$ cat src/rtl/ipb_modport_slave.sv
// ipb_modport_slave
//   IPbus-style slave register bank. Serves single-word read/write
//   transactions with a registered one-cycle ack or error pulse, holds
//   NREGS read/write control registers plus one read-only ID word at
//   address NREGS, and exports the control registers as a flat bus.
//
// Ports
//   clk       sole clock, rising edge
//   rst       synchronous active-high reset
//   strobe    transaction request, held by the master until a response
//   write     1 = write, 0 = read (valid while strobe is high)
//   addr      word address, decoded over the full AWIDTH bits
//   wdata     write data
//   ack       one-cycle success pulse
//   error     one-cycle failure pulse
//   rdata     read data, valid while ack is high, 0 otherwise
//   regs_out  register i at bits [i*DWIDTH +: DWIDTH]
module ipb_modport_slave #(
  parameter int                DWIDTH   = 32,
  parameter int                AWIDTH   = 32,
  parameter int                NREGS    = 16,
  parameter logic [DWIDTH-1:0] ID_VALUE = 32'hA5C3_0001
) (
  input  logic                      clk,
  input  logic                      rst,
  input  logic                      strobe,
  input  logic                      write,
  input  logic [AWIDTH-1:0]         addr,
  input  logic [DWIDTH-1:0]         wdata,
  output logic                      ack,
  output logic                      error,
  output logic [DWIDTH-1:0]         rdata,
  output logic [NREGS*DWIDTH-1:0]   regs_out
);

  localparam logic [AWIDTH-1:0] ID_ADDR = AWIDTH'(NREGS);

  logic [DWIDTH-1:0] regs [NREGS];

  logic              is_reg;
  logic              is_id;
  logic              valid;
  logic              busy;
  logic              ack_d;
  logic              error_d;
  logic [DWIDTH-1:0] rd_mux;

  always_comb begin
    is_reg  = (addr < ID_ADDR);
    is_id   = (addr == ID_ADDR);
    valid   = is_reg | (is_id & ~write);
    // A master may keep strobe high for a cycle after seeing the response;
    // blocking on the previous response keeps that from re-triggering.
    busy    = ack | error;
    ack_d   = strobe & valid & ~busy;
    error_d = strobe & ~valid & ~busy;

    rd_mux = '0;
    for (int unsigned i = 0; i < NREGS; i++) begin
      if (addr == AWIDTH'(i)) rd_mux = regs[i];
    end
    if (is_id) rd_mux = ID_VALUE;
  end

  always_ff @(posedge clk) begin
    if (rst) begin
      ack   <= 1'b0;
      error <= 1'b0;
      rdata <= '0;
      for (int unsigned i = 0; i < NREGS; i++) regs[i] <= '0;
    end else begin
      ack   <= ack_d;
      error <= error_d;
      rdata <= (ack_d & ~write) ? rd_mux : '0;
      for (int unsigned i = 0; i < NREGS; i++) begin
        if (ack_d && write && addr == AWIDTH'(i)) regs[i] <= wdata;
      end
    end
  end

  for (genvar g = 0; g < NREGS; g++) begin : g_out
    assign regs_out[g*DWIDTH +: DWIDTH] = regs[g];
  end

endmodule

$ cat config.mk
export PLATFORM = asap7
export DESIGN_NAME = ipb_modport_slave
export DESIGN_NICKNAME = d
export VERILOG_FILES = /design/src/rtl/ipb_modport_slave.sv
export SDC_FILE = /design/constraint.sdc
export NUM_CORES = 1
export LEC_CHECK = 0
export BUFFER_PORTS_ARGS = -buffer_cell BUFx2_ASAP7_75t_R
export CAP_MARGIN = 25
export CORE_ASPECT_RATIO = 1.25
export CORE_MARGIN = 1
export CORE_UTILIZATION = 62
export CORNER = TC
export CTS_BUF_LIST = BUFx8_ASAP7_75t_R
export CTS_CLUSTER_DIAMETER = 20
export DETAILED_ROUTE_END_ITERATION = 12
export GPL_TIMING_DRIVEN = 0
export PLACE_DENSITY = 0.95
export SYNTH_ARGS = -nofsm -noshare
export SYNTH_HDL_FRONTEND = slang
export SYNTH_SLANG_ARGS = --single-unit
$ cat constraint.sdc
# times in ps, capacitances in fF
create_clock -name clk -period 690 [get_ports clk]
set_input_delay 69 -clock clk [delete_from_list [all_inputs] [get_ports clk]]
set_output_delay 69 -clock clk [all_outputs]
set_load 1 [all_outputs]
**After elaboration in Yosys (flattened, before gate mapping)**

Memory sizes are Yosys's and may differ from the RTL's.
Index checks and enable logic that the tools add are counted.

- Add/sub/neg operators: 0
- Shift-type cells: 0
- Order comparisons: 1
- Reduce and logical (&&, ||, !) cells: 20
- Divide/modulo/power cells: 0
- Equality and inequality tests: 16
- Bitwise operators: 28
- Mux-type cells: 83
- Multipliers: 0

Operator list:

| kind | count |
|---|---|
| $mux 32 | 33 |
| $eq 32x4->1 const B | 8 |
| $eq 32x3->1 const B | 4 |
| $eq 32x2->1 const B | 2 |
| $mux 1 | 50 |
| $eq 32x1->1 const B | 1 |
| $eq 32x5->1 const B | 1 |
| $logic_not 32->1 | 1 |
| $lt 32x5->1 const B | 1 |
| $or 1x1->1 | 18 |
| $logic_and 1x1->1 | 17 |
| $and 1x1->1 | 6 |
| $not 1->1 | 4 |
| $reduce_or 3->1 | 1 |
| $reduce_or 2->1 | 1 |

- Memories: 1
- Memory bits (writable): 512
- Input port bits: 68
- Bits in registers: 34
- Memory bits (read-only): 0
- Output and inout port bits: 546
- Bits in latches: 0
- Logic and storage cells: 153

Memory list:

| memory | words | bits a word | rd ports | clocked after memory_dff | write ports | RTL line | source |
|---|---|---|---|---|---|---|---|
| regs | 16 | 32 | 16 | 0 | 16 | 38 | `logic [DWIDTH-1:0] regs [NREGS];` |

**Logic depth before layout (Yosys ltp)**

Gate-level depths: netlist of run 1.

- Depth in word-level cells: 18
- Mapped depth: 11

**Least setup slack after synthesis of run 1**

OpenSTA, ideal clock, no wires.

- Path type: input to register
- From: input port addr[21]
- To: register rdata[0]
- Setup time: 17.9 ps
- Slack: 273.6 ps
- Required time: 672.1 ps
- Cell stages on the path: 10
- Arrival time: 398.5 ps
- Cells stage by stage: OR4x1 -> OR5x1 -> BUFx3 -> OR3x2 -> BUFx3 -> OR4x1 -> BUFx6f -> OA22x2 -> NOR2x2 -> OA21x2

- Cells in the longest elaborated chain, start to end: 18
- Elaborated cells between the ends (all ways): 42
- Classes of those cells: 1 x order compare; 16 x eq/ne; 17 x mux; 6 x bitwise; 2 x reduce/logical

Ends and longest elaborated chain:

| what | RTL line | source |
|---|---|---|
| from (decl) | 28 | `input logic [AWIDTH-1:0] addr,` |
| $logic_not 32->1 | 60 | `if (addr == AWIDTH'(i)) rd_mux = regs[i];` |
| $mux 32 (16 in series) | 60 |  |
| $mux 32 | 62 | `if (is_id) rd_mux = ID_VALUE;` |
| to (signal assigned) | 74 | `rdata <= (ack_d & ~write) ? rd_mux : '0;` |
| to (decl) | 32 | `output logic [DWIDTH-1:0] rdata,` |

Parallel ways exist; a longest one is shown, timed or not.
A chain may end at the register's enable or synchronous reset.

**Worst setup path in the final report of run 1**

- From: input port addr[4]
- To: register rdata[28]

- Cells in the longest elaborated chain, start to end: 17
- Elaborated cells between the ends (all ways): 41
- Classes of those cells: 1 x order compare; 16 x eq/ne; 16 x mux; 6 x bitwise; 2 x reduce/logical

Ends and longest elaborated chain:

| what | RTL line |
|---|---|
| $logic_not 32->1 | 60 |
| $mux 32 (16 in series) | 60 |

Parallel ways exist; a longest one is shown, timed or not.

==> flow_metrics.tcl, run 1 <==
set metrics [dict create \
    rrSetupSlack_ps 341 \
    finalClockSkew_ps 8.26 \
    finalWirelength_mm 14.3 \
    setup_slack_ps 283 \
    reg2reg_to "regs[0][120]" \
    synth_nets 3257 \
    rows 104 \
    postCtsResizedCells 0 \
    fmax_mhz 2450 \
    gp_congestion 0.725 \
    critPathLaunch "addr[4]" \
    drive_gt1_share_pct 44.3 \
    cts_tree "done" \
    grt_max_degree 16 \
    setup_tns_ps 0 \
    synth_cell_type_count 32 \
    drt_iter0_drc 1252 \
    vias_per_cell 9.03 \
    synth-seq-cells 546 \
    hp-class "in2reg" \
    dpl.hpwl_mm 11.8 \
    overflow 0 \
    post-route-drc-count 0 \
    hold_viol 0 \
    vias 37158 \
    cts_setup_buffers 0 \
    required_ps 769 \
    peakVddDrop_mv 1.67 \
    setup.worst_path.class "in2reg" \
    grt_pass1_vias 32107 \
    cts_buffer_depth 3 \
    ios 614 \
    rr_startpoint "error" \
    async_flop_share_pct 0 \
    syn_area_per_cell_sq_um 0.124 \
    place.port_buffers 610 \
    p_per_area_nw_per_um2 3860 \
    syn-cell-area_sq_um 395 \
    slew_viol_final 0 \
    die_width_um 24.6 \
    outcome "completed" \
    clk_latency_ps 97 \
    post-place-ws_ps 194 \
    clock-root-buffer "BUFx8" \
    worstHoldStart "write" \
    grt_setup_unrepaired "false" \
    synth_ff_type "DFFHQNx1" \
    p_leak_nw 500 \
    synthCells 3189 \
    tightest_slew_ps 118 \
    end_kind "flop" \
    core-area_sq_um 632 \
    routedWlPerCell_um 3.48 \
    cts.clk_slew.worst_paths_ps 16 \
    timing.final.crit_period_ps 407 \
    endpoint "rdata[28]" \
    fin_nets 3930 \
    cp_max_fo 10 \
    n_antenna_cell 0 \
    slew_headroom_pct 63.2 \
    yosysWarnings 1 \
    first_pass_iters 8 \
    cts_sinks 546 \
    ant_nets 0 \
    cp-start-kind "primary input" \
    fin_crit_sh_pct 59.0 \
    start_util_pct 62.5 \
    grt_pass1_wl_mm 19.9 \
    cts_max_level 2 \
    synthToLayoutAreaGrowth_pct 16.8 \
    chipHeight_um 30.2 \
    fill_cells 3003 \
    numCtsBuffers 61 \
    ys_seq_area_share_pct 40.3 \
    arrival_ps 486 \
    setup_viol 0 \
    grt_usage_pct 22.0 \
    die_area_sq_um 742 \
    reg2regPathDepth 8 \
    max-cap-violations 0 \
    cts_hold_buf 0 \
]
-- through the flow --
step	hold slack, ps	total power (W)	cells	area, sq um	utilization (%)
6_report	13.2	0.00178	4117	461	73.0
5_1_grt	10.8	0.00179	4117	461	73.0
4_1_cts	11.0	0.00176	4117	461	73.0
3_5_place_dp	81.4	0.00105	4007	445	70.4
3_3_place_gp	77.7	0.00104	4007	445	70.4
2_1_floorplan	72.7	0.00102	3189	395	-
-- cells in the final DEF, fill, tap and decap left out, drive strengths merged, types with 6 or more instances in the layout --
cell type / instances
BUF: 1054
INV: 578
OA211: 551
DFFHQN: 546
AO21: 489
NAND2: 124
OR5: 98
OAI22: 96
AND2: 67
AND5: 55
NOR2: 40
AND4: 34
OR4: 25
AOI22: 23
AND3: 21
OA31: 20
OA21: 18
AOI21: 16
OR3: 15
OAI21: 12
AO221: 9
NAND3: 6
AO32: 6
-- state kept, by name, summed over array words and instances, names as in the netlist --
register	cells
ack	1
error	1
rdata	32
regs	512
-- power by group --
| part | switching [W] | internal [W] | leakage (nW) | total (W) |
|---|---|---|---|---|
| clock | 0.000348 | 0.000414 | 21.0 | 0.000761 |
| sequential | 0.0000000599 | 0.000939 | 119 | 0.000939 |
| combinational | 0.0000553 | 0.0000232 | 360 | 0.0000788 |
-- Yosys cell counts (2+ instances only) --
cell type	instances	share of area, %
AND5x1	55	1.6
OR3x1	14	0.31
AND4x1	34	0.88
AO221x1	9	0.33
AOI21x1	16	0.47
AO32x1	6	0.18
BUFx4f	2	0.059
OAI21x1	12	0.35
OR5x1	98	2.9
NAND3x1	6	0.24
AO21x1	489	11
NOR2x1	39	0.86
BUFx2	350	6.5
OA211x2	551	16
OR2x2	3	0.066
OR4x1	25	0.65
OA31x2	20	1.1
BUFx3	8	0.18
INVx1	551	6.1
NAND2x1	124	2.7
AOI22x1	23	0.85
AND2x2	67	1.5
AND3x1	21	0.47
OA21x2	18	0.47
DFFHQNx1	546	40
OAI22x1	96	3.5
-- logic make-up (layout without fill, tap and decap cells) --
logic type | count (synthesis) | count (layout) | share of synthesized area [%]
simple gates | 490 | 490 | 12.4
flops | 546 | 546 | 40.3
compound gates | 1241 | 1241 | 34.4
buf+inv | 912 | 1632 | 12.8
-- critical path, stage by stage --
cell     delay [ps]
BUFx2            24
OR4x1            63
BUFx2            46
OR3x1            36
OR4x1            43
BUFx2            31
BUFx2            49
OAI22x1          27
OR5x1            31
OA211x2          32
OA31x2           27
-- metal layers --
layer / track usage [%] / wire, um / up-vias / share of wire [%]
M1: - / - / 12628 / -
M2: 43.0 / 3510 / 18774 / 25
M3: 46.4 / 6870 / 4774 / 48
M4: 8.96 / 2890 / 920 / 20
M5: 8.75 / 978 / 50 / 6.8
M6: 0.0587 / 28 / 12 / 0.20
M7: 0.564 / 43 / - / 0.30
-- layout make-up --
type / instances / area (sq um) / share of cell area (%)
multi-input cells: 1731 / 185 / 40.1
flip-flops and latches: 546 / 159 / 34.5
repair buffers: 610 / 44.5 / 9.64
plain buffers: 361 / 26.6 / 5.76
inverters: 551 / 24.1 / 5.22
clock buffers: 83 / 14.5 / 3.15
well taps: 208 / 6.07 / 1.31
clock inverters: 27 / 1.49 / 0.322
-- how the worst min path moves through the flow --
| stage | cells after the start | end | slack (ps) |
|---|---|---|---|
| finish | 3 | ack | 13 |
| global route | 3 | ack | 11 |
| CTS | 3 | ack | 11 |
| detailed placement | 2 | error | 81 |
| global placement | 2 | error | 78 |
| floorplan | 2 | error | 73 |
No activity file was read; power rests on OpenSTA's default activity.
==> inputs of run 2 (changes only) <==
- CORE_UTILIZATION: 62 -> 52
- PLACE_DENSITY: 0.95 -> 0.89
- clock period: 690 -> 370 ps (I/O delays scaled with it)
==> flow_metrics.tcl, run 2 (synthesized netlist as in run 1, its figures left out) <==
set metrics [dict create \
    overflow 0 \
    core-area_sq_um 750 \
    fin_nets 3993 \
    setup_slack_ps 4.10 \
    drt_iter0_drc 1205 \
    grt_pass1_vias 31926 \
    finalWirelength_mm 14.9 \
    finalClockSkew_ps 8.31 \
    peakVddDrop_mv 3.24 \
    post-route-drc-count 0 \
    first_pass_iters 6 \
    reg2regPathDepth 8 \
    p_leak_nw 505 \
    required_ps 448 \
    holdWs_ps 2.63 \
    fill_cells 3798 \
    rrSetupSlack_ps 15 \
    vias 37561 \
    regMostFlops "regs" \
    critPathLaunch "addr[4]" \
    die_width_um 26.6 \
    grt_usage_pct 19.5 \
    numCtsBuffers 61 \
    fin_cells 4197 \
    cts_setup_buffers 0 \
    clk_latency_ps 97 \
    grt_pass1_wl_mm 20.5 \
    fin_crit_sh_pct 98.9 \
    reg_top3 "regs x512, rdata x32" \
    die_area_sq_um 874 \
    routedWlPerCell_um 3.56 \
    cts.clk_slew.worst_paths_ps 16 \
    endpoint "rdata[0]" \
    setup_viol 0 \
    largest_reg_flops 512 \
    place_area_sq_um 446 \
    dp.cells 4025 \
    rows 113 \
    final_area_sq_um 466 \
    max-cap-violations 0 \
    chipHeight_um 32.8 \
    dpl.hpwl_mm 12.3 \
    ant_nets 0 \
    drive_gt1_share_pct 45.1 \
    reg2reg_to "regs[0][268]" \
    tightest_slew_ps 124 \
    cts_tree "done" \
    cts_buffer_depth 3 \
    hold_viol 0 \
    timing.final.crit_period_ps 366 \
    outcome "completed" \
    fmax_mhz 2730 \
    arrival_ps 444 \
    hp-class "in2reg" \
    synthToLayoutAreaGrowth_pct 18.1 \
    grt_max_degree 17 \
    setup.worst_path.class "in2reg" \
    cts_max_level 2 \
    end_kind "flop" \
    slew_headroom_pct 61.2 \
    n_antenna_cell 0 \
    post-place-ws_ps -93.0 \
    final_util_pct 62.2 \
    final_common_cell "BUFx2" \
    vias_per_cell 8.95 \
    ios 614 \
    slew_viol_final 0 \
    grt_setup_unrepaired "false" \
    cp_max_fo 10 \
    cp-start-kind "primary input" \
    p_per_area_nw_per_um2 7080 \
    cts_sinks 546 \
    place.port_buffers 610 \
    clock-root-buffer "BUFx8" \
    final_cell_mix "1021 x BUFx2, 567 x INVx1, 551 x OA211x2, 546 x DFFHQNx1, 489 x AO21x1" \
    start_util_pct 52.7 \
    gp_congestion 0.687 \
    rr_startpoint "error" \
]
## run 2: cell count changes in the layout (fill, tap and decap cells not counted), sizes merged
cell and delta:
BUF +60, INV +2
## run 2: worst max-delay path, stage by stage
cell and delay (ps):
BUFx2 24, OR4x1 63, BUFx2 45, OR3x1 35, OR4x1 44, BUFx2 32
BUFx2 50, OAI22x1 28, OR5x1 35, AO21x1 22, OA21x2 22
## run 2: worst min path at each step
stage,start,endpoint,slack [ps],cells past startpoint
global placement,error,error,78,2
global route,strobe,error,0.4,4
floorplan,wdata[4],regs[0][100],56,1
CTS,wdata[15],regs[0][111],0.09,3
finish,wdata[8],regs[0][40],3,3
detailed placement,error,error,79,2
## run 2: cell type report
class	instances	area (sq um)	share of cell area [%]
clock inverters	29	1.56	0.335
clock buffers	80	14.0	3.00
well taps	226	6.59	1.41
multi-input cells	1731	185	39.7
inverters	551	24.1	5.17
repair buffers	673	49.1	10.5
plain buffers	361	26.8	5.75
flip-flops and latches	546	159	34.1
## run 2: through the flow
stage / total power [W] / TNS [ps]
finish: 0.00330 / 0
floorplan: 0.00190 / -8.60
global placement: 0.00195 / -28760
CTS: 0.00327 / 0
global route: 0.00333 / 0
detailed placement: 0.00195 / -28472
## run 2: what timing repair did
action / in CTS / in global routing
gates resized for setup: 0 / 1
hold endpoints to repair: 194 / 13
setup endpoints to repair: 0 / 7
hold buffers: 58 / 5
## run 2: power by group
| group | switching, W | leakage, nW | total, W | internal [W] |
|---|---|---|---|---|
| logic | 0.000108 | 365 | 0.000160 | 0.0000516 |
| clock network | 0.000644 | 20.4 | 0.00139 | 0.000745 |
| registers | 0.0000000966 | 119 | 0.00175 | 0.00175 |
| total | 0.000752 | 505 | 0.00330 | 0.00255 |
## run 2: per-layer routing
layer | vias to the layer above | routed length [um] | track usage (%)
M4 | 735 | 2930 | 8.31
M7 | - | 3 | 0.0445
M1 | 12753 | - | -
M6 | 8 | 51 | 0.164
M3 | 4559 | 7310 | 41.9
M5 | 46 | 838 | 6.08
M2 | 19460 | 3820 | 38.5
==> inputs of run 3 (changes only) <==
- CTS_BUF_LIST: BUFx8_ASAP7_75t_R -> BUFx2_ASAP7_75t_R BUFx4_ASAP7_75t_R BUFx8_ASAP7_75t_R
==> flow_metrics.tcl, run 3 (synthesized netlist as in run 1, its figures left out) <==
set metrics [dict create \
    drt_iter0_drc 1189 \
    regMostFlops "regs" \
    cts.clk_slew.worst_paths_ps 15 \
    overflow 0 \
    vias_per_cell 8.90 \
    first_pass_iters 5 \
    rows 113 \
    finalClockSkew_ps 10.3 \
    cp_cell_sequence "BUFx2, OR4x2, BUFx2, OR3x1, OR4x1, BUFx2, BUFx2, OAI22x1, OR5x1, OA211x2, OA31x2" \
    outcome "completed" \
    cp-start-kind "primary input" \
    ios 614 \
    setup_viol 0 \
    place.port_buffers 610 \
    fin_cells 4196 \
    synthToLayoutAreaGrowth_pct 18.2 \
    final_common_cell "BUFx2" \
    largest_reg_flops 512 \
    required_ps 449 \
    crit_path_max_incr_delay_ps 62 \
    holdWs_ps 2.33 \
    slew_viol_final 0 \
    hold_viol 0 \
    cts_max_level 2 \
    n_antenna_cell 0 \
    arrival_ps 445 \
    grt_setup_unrepaired "false" \
    ant_nets 0 \
    p_leak_nw 506 \
    cts_setup_buffers 0 \
    dpl.hpwl_mm 12.3 \
    cts_sinks 546 \
    core-area_sq_um 750 \
    tightest_slew_ps 121 \
    final_cell_mix "1037 x BUFx2, 551 x INVx1, 551 x OA211x2, 546 x DFFHQNx1, 489 x AO21x1" \
    dp.cells 4025 \
    slew_headroom_pct 62.1 \
    hp-class "in2reg" \
    setup.worst_path.class "in2reg" \
    die_width_um 26.6 \
    end_kind "flop" \
    post-route-drc-count 0 \
    fmax_mhz 2730 \
    total_power_w 0.00334 \
    vias 37357 \
    finalWirelength_mm 14.9 \
    die_area_sq_um 874 \
    chipHeight_um 32.8 \
    fin_nets 3992 \
    clock-root-buffer "BUFx8" \
    peakVddDrop_mv 3.27 \
    critPathLaunch "addr[4]" \
    fill_cells 3790 \
    timing.final.crit_period_ps 366 \
    drive_gt1_share_pct 45.5 \
    cts_tree "done" \
    numCtsBuffers 61 \
    worstHoldStart "wdata[8]" \
    rr_startpoint "ack" \
    slowest_stage "OR4x2" \
    cp_max_fo 10 \
    p_per_area_nw_per_um2 7150 \
    crit_top_cell "BUFx2" \
    grt_pass1_vias 31925 \
    gp_congestion 0.687 \
    max-cap-violations 0 \
    grt_pass1_wl_mm 20.5 \
    grt_usage_pct 19.5 \
    clk_latency_ps 99 \
    routedWlPerCell_um 3.56 \
    grt_max_degree 17 \
    final_util_pct 62.3 \
    fin_crit_sh_pct 98.9 \
    cts_buffer_depth 3 \
    reg_top3 "regs x512, rdata x32" \
    start_util_pct 52.7 \
]
-- run 3: cell count changes in the layout (fill, tap and decap cells not counted), sizes merged --
cell / delta
BUF: +15
INV: -16
-- run 3: power breakdown --
part	switching [W]	leakage (nW)	internal (W)
clock	0.000647	21.0	0.000779
combinational	0.000107	365	0.0000515
sequential	0.0000000963	119	0.00175
total	0.000754	506	0.00258
-- run 3: final timing paths --
path / end / slack, ps / cells after the start
setup / recovery: rdata[5] / 4 / 11
hold / removal: regs[0][40] / 2 / 3
setup reg to reg: regs[0][268] / 16 / 8
hold reg to reg: error / 79 / 2
-- run 3: worst max-delay path: cells and delay by family --
| kind | cells | cell delay [ps] |
|---|---|---|
| buffers and inverters | 4 | 142 |
| and+or+nand+nor | 4 | 174 |
| AOI/OAI and AO/OA | 3 | 82 |
-- run 3: area by class of cell --
cell class	instances	area, sq um	share of cell area [%]
multi-input combinational	1731	185	39.6
tap	226	6.59	1.41
inverter	551	24.1	5.16
buffer	361	26.8	5.74
timing repair buffer	672	49.0	10.5
sequential	546	159	34.1
clock buffer	96	15.2	3.25
clock inverter	13	0.860	0.184
-- run 3: stage by stage --
step | area [sq um] | setup WS, ps | setup TNS (ps)
2_1_floorplan | 395 | -0.955 | -8.60
3_3_place_gp | 446 | -92.2 | -28760
3_5_place_dp | 446 | -93.0 | -28472
4_1_cts | 467 | 8.86 | 0
5_1_grt | 467 | 3.30 | 0
6_report | 467 | 4.16 | 0
-- run 3: timing repair --
item	4_1_cts	5_1_grt
endpoints found under the hold margin	194	11
hold buffers	59	3
gates resized for setup	0	1
endpoints found under the setup margin	0	7
-- run 3: routing by layer --
metal / global-route usage, % / share of wire, % / wire length [um]
M5: 6.17 / 5.6 / 830
M6: 0.164 / 0.26 / 39
M2: 38.4 / 25 / 3800
M4: 8.47 / 20 / 2950
M7: 0.0445 / 0.020 / 3
M3: 41.8 / 49 / 7310
